==> src/rtl/bsg_noc_crossbar_pkg.sv <==
// Shared constants and helpers for the crossbar memory endpoint.
// The response entry struct is declared in the top module because its widths depend on module parameters.
package bsg_noc_crossbar_pkg;

    // A write ack carries all-zero data; replicate this bit to the data width.
    localparam logic write_ack_data = 1'b0;

    // Wrap explicitly so that depths that are not a power of two still cycle correctly.
    function automatic int unsigned wrap_inc(input int unsigned ptr, input int unsigned els);
        return (ptr == els - 1) ? '0 : ptr + 1;
    endfunction

endpackage

==> src/rtl/bsg_noc_crossbar_mem_endpoint_resp_fifo.sv <==
// Small 1r1w FIFO holding completed responses; owns all pointer and count state.
module bsg_noc_crossbar_mem_endpoint_resp_fifo
    import bsg_noc_crossbar_pkg::*;
#(
    parameter int els_p   = 2,
    parameter int width_p = 33,
    localparam int count_width_lp = $clog2(els_p + 1),
    localparam int ptr_width_lp   = (els_p > 1) ? $clog2(els_p) : 1
)
(
    input  logic                      clk_i,
    input  logic                      reset_i,
    input  logic                      enq_i,
    input  logic [width_p-1:0]        data_i,
    input  logic                      deq_i,
    output logic [width_p-1:0]        data_o,
    output logic [count_width_lp-1:0] count_o,
    output logic                      v_o
);

    logic [ptr_width_lp-1:0]   wr_ptr_q, wr_ptr_d;
    logic [ptr_width_lp-1:0]   rd_ptr_q, rd_ptr_d;
    logic [count_width_lp-1:0] count_q, count_d;
    logic [width_p-1:0]        mem_q [els_p];

    always_comb begin
        wr_ptr_d = wr_ptr_q;
        rd_ptr_d = rd_ptr_q;
        count_d  = count_q;
        if (enq_i) wr_ptr_d = ptr_width_lp'(wrap_inc(32'(wr_ptr_q), els_p));
        if (deq_i) rd_ptr_d = ptr_width_lp'(wrap_inc(32'(rd_ptr_q), els_p));
        if (enq_i && !deq_i)
            count_d = count_q + count_width_lp'(1);
        else if (!enq_i && deq_i)
            count_d = count_q - count_width_lp'(1);
    end

    always_ff @(posedge clk_i or posedge reset_i) begin
        if (reset_i) begin
            wr_ptr_q <= '0;
            rd_ptr_q <= '0;
            count_q  <= '0;
        end else begin
            wr_ptr_q <= wr_ptr_d;
            rd_ptr_q <= rd_ptr_d;
            count_q  <= count_d;
        end
    end

    // Storage needs no reset: count gates visibility of every entry.
    always_ff @(posedge clk_i) begin
        if (enq_i) mem_q[wr_ptr_q] <= data_i;
    end

    // The upstream credit check must make a net enqueue into a full buffer impossible.
    always_ff @(posedge clk_i) begin
        if (!reset_i) assert (!(enq_i && !deq_i && (count_q == count_width_lp'(els_p))));
    end

    assign data_o  = mem_q[rd_ptr_q];
    assign count_o = count_q;
    assign v_o     = (count_q != '0);

endmodule

==> src/rtl/bsg_noc_crossbar_mem_endpoint.sv <==
// Responder endpoint: issues crossbar requests to a 1-cycle synchronous memory and returns tagged responses.
// req_yumi_o is combinational from req_v_i and resp_ready_i.
module bsg_noc_crossbar_mem_endpoint
    import bsg_noc_crossbar_pkg::*;
#(
    parameter int addr_width_p = 2,
    parameter int data_width_p = 32,
    parameter int id_width_p   = 1,
    parameter int resp_els_p   = 2
)
(
    input  logic                    clk_i,
    input  logic                    reset_i,
    input  logic [addr_width_p-1:0] req_addr_i,
    input  logic [data_width_p-1:0] req_data_i,
    input  logic                    req_w_i,
    input  logic [id_width_p-1:0]   req_src_id_i,
    input  logic                    req_v_i,
    output logic                    req_yumi_o,
    output logic [addr_width_p-1:0] mem_addr_o,
    output logic [data_width_p-1:0] mem_data_o,
    output logic                    mem_w_o,
    output logic                    mem_v_o,
    input  logic [data_width_p-1:0] mem_data_i,
    output logic [id_width_p-1:0]   resp_dest_id_o,
    output logic [data_width_p-1:0] resp_data_o,
    output logic                    resp_v_o,
    input  logic                    resp_ready_i
);

    typedef struct packed {
        logic [id_width_p-1:0]   dest_id;
        logic [data_width_p-1:0] data;
    } resp_entry_t;

    localparam int count_width_lp = $clog2(resp_els_p + 1);

    logic                      inflight_v_q;
    logic                      inflight_w_q;
    logic [id_width_p-1:0]     inflight_id_q;
    logic                      deq;
    logic                      slot_ok;
    logic [count_width_lp-1:0] count;
    resp_entry_t               enq_entry;
    resp_entry_t               head_entry;

    // The in-flight access already owns a slot, so it counts against the credit alongside buffered entries.
    assign deq        = resp_v_o & resp_ready_i;
    assign slot_ok    = (32'(count) + 32'(inflight_v_q) - 32'(deq)) < 32'(resp_els_p);
    assign req_yumi_o = req_v_i & slot_ok & ~reset_i;

    assign mem_v_o    = req_yumi_o;
    assign mem_addr_o = req_addr_i;
    assign mem_data_o = req_data_i;
    assign mem_w_o    = req_w_i;

    always_ff @(posedge clk_i or posedge reset_i) begin
        if (reset_i) begin
            inflight_v_q  <= 1'b0;
            inflight_w_q  <= 1'b0;
            inflight_id_q <= '0;
        end else begin
            inflight_v_q  <= req_yumi_o;
            inflight_w_q  <= req_w_i;
            inflight_id_q <= req_src_id_i;
        end
    end

    assign enq_entry.dest_id = inflight_id_q;
    assign enq_entry.data    = inflight_w_q ? {data_width_p{write_ack_data}} : mem_data_i;

    bsg_noc_crossbar_mem_endpoint_resp_fifo #(
        .els_p   (resp_els_p),
        .width_p ($bits(resp_entry_t))
    ) u_resp_fifo (
        .clk_i   (clk_i),
        .reset_i (reset_i),
        .enq_i   (inflight_v_q),
        .data_i  (enq_entry),
        .deq_i   (deq),
        .data_o  (head_entry),
        .count_o (count),
        .v_o     (resp_v_o)
    );

    assign resp_dest_id_o = head_entry.dest_id;
    assign resp_data_o    = head_entry.data;

endmodule

==> config.mk <==
export PLATFORM = asap7
export DESIGN_NAME = bsg_noc_crossbar_mem_endpoint
export DESIGN_NICKNAME = d
export VERILOG_FILES = /design/src/rtl/bsg_noc_crossbar_pkg.sv /design/src/rtl/bsg_noc_crossbar_mem_endpoint_resp_fifo.sv /design/src/rtl/bsg_noc_crossbar_mem_endpoint.sv
export SDC_FILE = /design/constraint.sdc
export NUM_CORES = 1
export LEC_CHECK = 0
export ABC_AREA = 1
export BUFFER_PORTS_ARGS = -buffer_cell BUFx2_ASAP7_75t_R
export CAP_MARGIN = 20
export CORE_ASPECT_RATIO = 0.9
export CORE_MARGIN = 1.5
export CORE_UTILIZATION = 51
export CORNER = BC
export CTS_CLUSTER_SIZE = 30
export DETAILED_ROUTE_END_ITERATION = 8
export GPL_TIMING_DRIVEN = 0
export PLACE_DENSITY = 0.81
export SYNTH_ARGS = -nofsm -noshare
export SYNTH_HDL_FRONTEND = slang
export SYNTH_SLANG_ARGS = --single-unit
==> constraint.sdc <==
# times in ps, capacitances in fF
create_clock -name clk_i -period 155 [get_ports clk_i]
set_input_delay 23.25 -clock clk_i [delete_from_list [all_inputs] [get_ports clk_i]]
set_output_delay 23.25 -clock clk_i [all_outputs]
set_load 0.5 [all_outputs]
==> results by group <==
Power
  • Leak: 44.6 nW
  • Max VDD drop: 22.0 mV
  • Cell Pwr Density: 58000 mW/mm²

Placement
  • DP Wirelength: 854 µm
  • Placed cell area: 62.1 µm²
  • IO buf count: 108
  • GPL Wtd Cong: 0.513
  • Place WS: -10.5 ps
  • Placed insts: 601

Worst setup path
  • Startpoint types: flip-flop
  • Worst reg2reg path startpoint: inflight_v_q
  • Max incr delay on CP: 56 ps
  • Buf/Inv on CP: 3
  • Register-to-Register Setup Slack: -11 ps
  • CP required: 132 ps
  • R2R cell count: 7
  • Arrival time worst endpoint: 177 ps
  • Kind of critical path: flip-flop to primary output
  • CP max-delay cell: DFFASRHQNx1
  • Crit path cell chain: BUFx6f -> BUFx12f -> NOR2x1 -> AO21x1 -> BUFx3
  • CP delay by family, top: flip-flops
  • Crit-path max FO: 5
  • R2R Path End: u_resp_fifo.mem_q[1][27]
  • Crit. End Element: primary output

Timing
  • Final setup violating endpoints: 92
  • Tcrit/Tclk final: 130%
  • Final Skew: 3.93 ps
  • Least-Margin Pin Slew: 44.6 ps
  • Fin. max-slew vios: 0
  • RSZ-0062 raised after global routing: true
  • Fmax: 4980 MHz
  • Slew Limit Headroom: 86.1%
  • Tmin final: 201 ps
  • Fin. Hold Viols: 0
  • Setup slack after layout: -45.7 ps

Yosys
  • Ys Warns: 1
  • Register area share after synthesis: 42.2%
  • Post-synthesis cell area: 51.9 µm²
  • Number of register bits inferred by synthesis: 73
  • Netlist cell types: 22
  • Mean Syn Cell Area: 0.124 µm²
  • Synth Instances: 417

Clock network
  • Clk buf depth: 2
  • Clock latency on the worst-skew pair: 46 ps
  • TritonCTS clock tree: done
  • CTS root buf: BUFx2
  • CTS clk-pin slew, worst paths: 29 ps
  • Sink Count: 73
  • TritonCTS buffer count: 9
  • H-tree depth: 3

Status
  • Status: complete, but fails checks
  • Failing checks: setup timing

Drt
  • Vias: 3973
  • Initial DRT Pass Iterations: 2
  • Wirelength per Cell: 1.77 µm
  • Final ANT Viol Nets: 0
  • Final WL: 1.17 mm
  • Residual DRC: 0
  • Routed vias/inst: 5.98
  • Initial DRC Count: 42

Cells and area
  • Share of layout cells above drive strength 1: 49.0%
  • Most common cell after layout, fill and taps aside: BUFx2
  • Fin cells: 664
  • Multi-input combinational cell area: 23.6 µm²
  • Nets@finish: 661
  • Fillers: 513
  • Register area: 21.9 µm²
  • Syn-to-layout area delta: 35.2%
  • Commonest cells after routing, fill and taps aside: BUFx2, DFFHQNx1, NOR2x1
  • Post-route cell area: 70.2 µm²
  • N_diodes: 0

Min path
  • Hold_sp: mem_data_i[20]
  • HP Class: input port to flip-flop
  • Hold path depth: 4
  • Hold Path End: u_resp_fifo.mem_q[1][20]

Global routing
  • Number of global-route vias before repair: 3670
  • GRT overflow: 0
  • Largest net degree at the start of global routing: 13
  • First-pass GRT wire length: 1.73 mm
  • Total track usage: 7.76%

Run
  • Max cap viols: 0

Floorplanning
  • Chip Width: 13.6 µm
  • Initial Util: 51.9%
  • Number of I/O pins: 143
  • Die height: 12.6 µm
  • Core ar.: 100 µm²
  • Standard-cell rows: 35
  • Die Area: 171 µm²
==> layer usage <==
metal	part of all wire (%)	routed length, µm	GRT usage [%]	vias up
M7	0	0	0	-
M6	0	0	0	0
M5	6.5	76	2.82	0
M4	10	117	3.44	90
M3	45	533	14.6	247
M2	38	446	17.2	2040
M1	-	-	-	1596
==> stage by stage <==
step / power (mW) / hold WS, ps / util [%] / setup TNS, ps
2_1_floorplan: 2.76 / 13.3 / - / 0
3_3_place_gp: 3.21 / 24.3 / 62.1 / -263
3_5_place_dp: 3.23 / 24.4 / 62.1 / -293
4_1_cts: 3.93 / 0.318 / 66.5 / -1564
5_1_grt: 4.21 / 0.222 / 70.1 / -2435
6_report: 4.07 / 0.760 / 70.1 / -1819
==> sequential cells by signal, summed over array words and instances, names as in the netlist <==
signal / count
inflight_w_q: 1
inflight_v_q: 1
u_resp_fifo.count_o: 2
u_resp_fifo.mem_q: 66
u_resp_fifo.wr_ptr_q: 1
u_resp_fifo.rd_ptr_q: 1
inflight_id_q: 1
==> synth_stat cells, drive strengths merged <==
cell / count / area share, %
NAND3: 1 / 0.31
AND2: 35 / 5.9
AOI21: 34 / 7.6
AOI211: 1 / 0.34
DFFASRHQN: 7 / 5.1
XNOR2: 1 / 0.31
DFFHQN: 66 / 37
AO21: 66 / 11
NOR3: 1 / 0.31
INV: 37 / 3.2
BUF: 61 / 9.9
NOR2: 68 / 11
TIEHI: 1 / 0.084
XOR2: 3 / 0.93
NAND2: 35 / 6.0
==> area by class of cell <==
type | count | area share, %
timing repair buffer | 155 | 17.4
tap | 70 | 2.91
tie | 7 | 0.436
multi-input combinational | 245 | 33.6
buffer | 61 | 8.92
sequential | 73 | 31.2
clock buffer | 15 | 3.01
clock inverter | 1 | 0.104
inverter | 37 | 2.41
==> report_power, final <==
part | switching [mW] | internal, mW | leakage [nW]
registers | 0.243 | 1.35 | 11.0
logic | 0.790 | 1.08 | 31.8
clock network | 0.264 | 0.342 | 1.84
total | 1.30 | 2.77 | 44.6
==> what timing repair did <==
action | 4_1_cts | 5_1_grt
setup buffers | 7 | 9
endpoints found under the setup margin | 65 | 99
hold buffers | 11 | 15
hold endpoints to repair | 10 | 16
pin swaps | 1 | 0
resized for setup | 32 | 30
cloned | 0 | 5
==> worst min-delay path, stage by stage <==
cell     delay, ps
BUFx2           11
NAND2x1          8
AND2x2          15
AOI21x1          5
==> how the worst max path moves through the flow <==
stage          slack [ps]                 start                  endpoint  cells past startpoint
3_5_place_dp          -11  u_resp_fifo.rd_ptr_q           resp_data_o[24]                      4
2_1_floorplan          13          inflight_v_q  u_resp_fifo.mem_q[1][10]                      5
6_report              -46  u_resp_fifo.rd_ptr_q            resp_data_o[1]                      5
5_1_grt               -53  u_resp_fifo.rd_ptr_q            resp_data_o[9]                      4
3_3_place_gp          -11  u_resp_fifo.rd_ptr_q           resp_data_o[31]                      4
4_1_cts               -44  u_resp_fifo.rd_ptr_q            resp_data_o[5]                      5
==> cell families after synthesis <==
family / after synthesis / synth area share [%]
simple gates: 140 / 24.0
compound gates: 101 / 19.4
buf+inv: 98 / 13.1
flops: 73 / 42.2
xor+xnor: 4 / 1.24
other cells: 1 / 0.0843
Power figures use the tool's default switching activity.
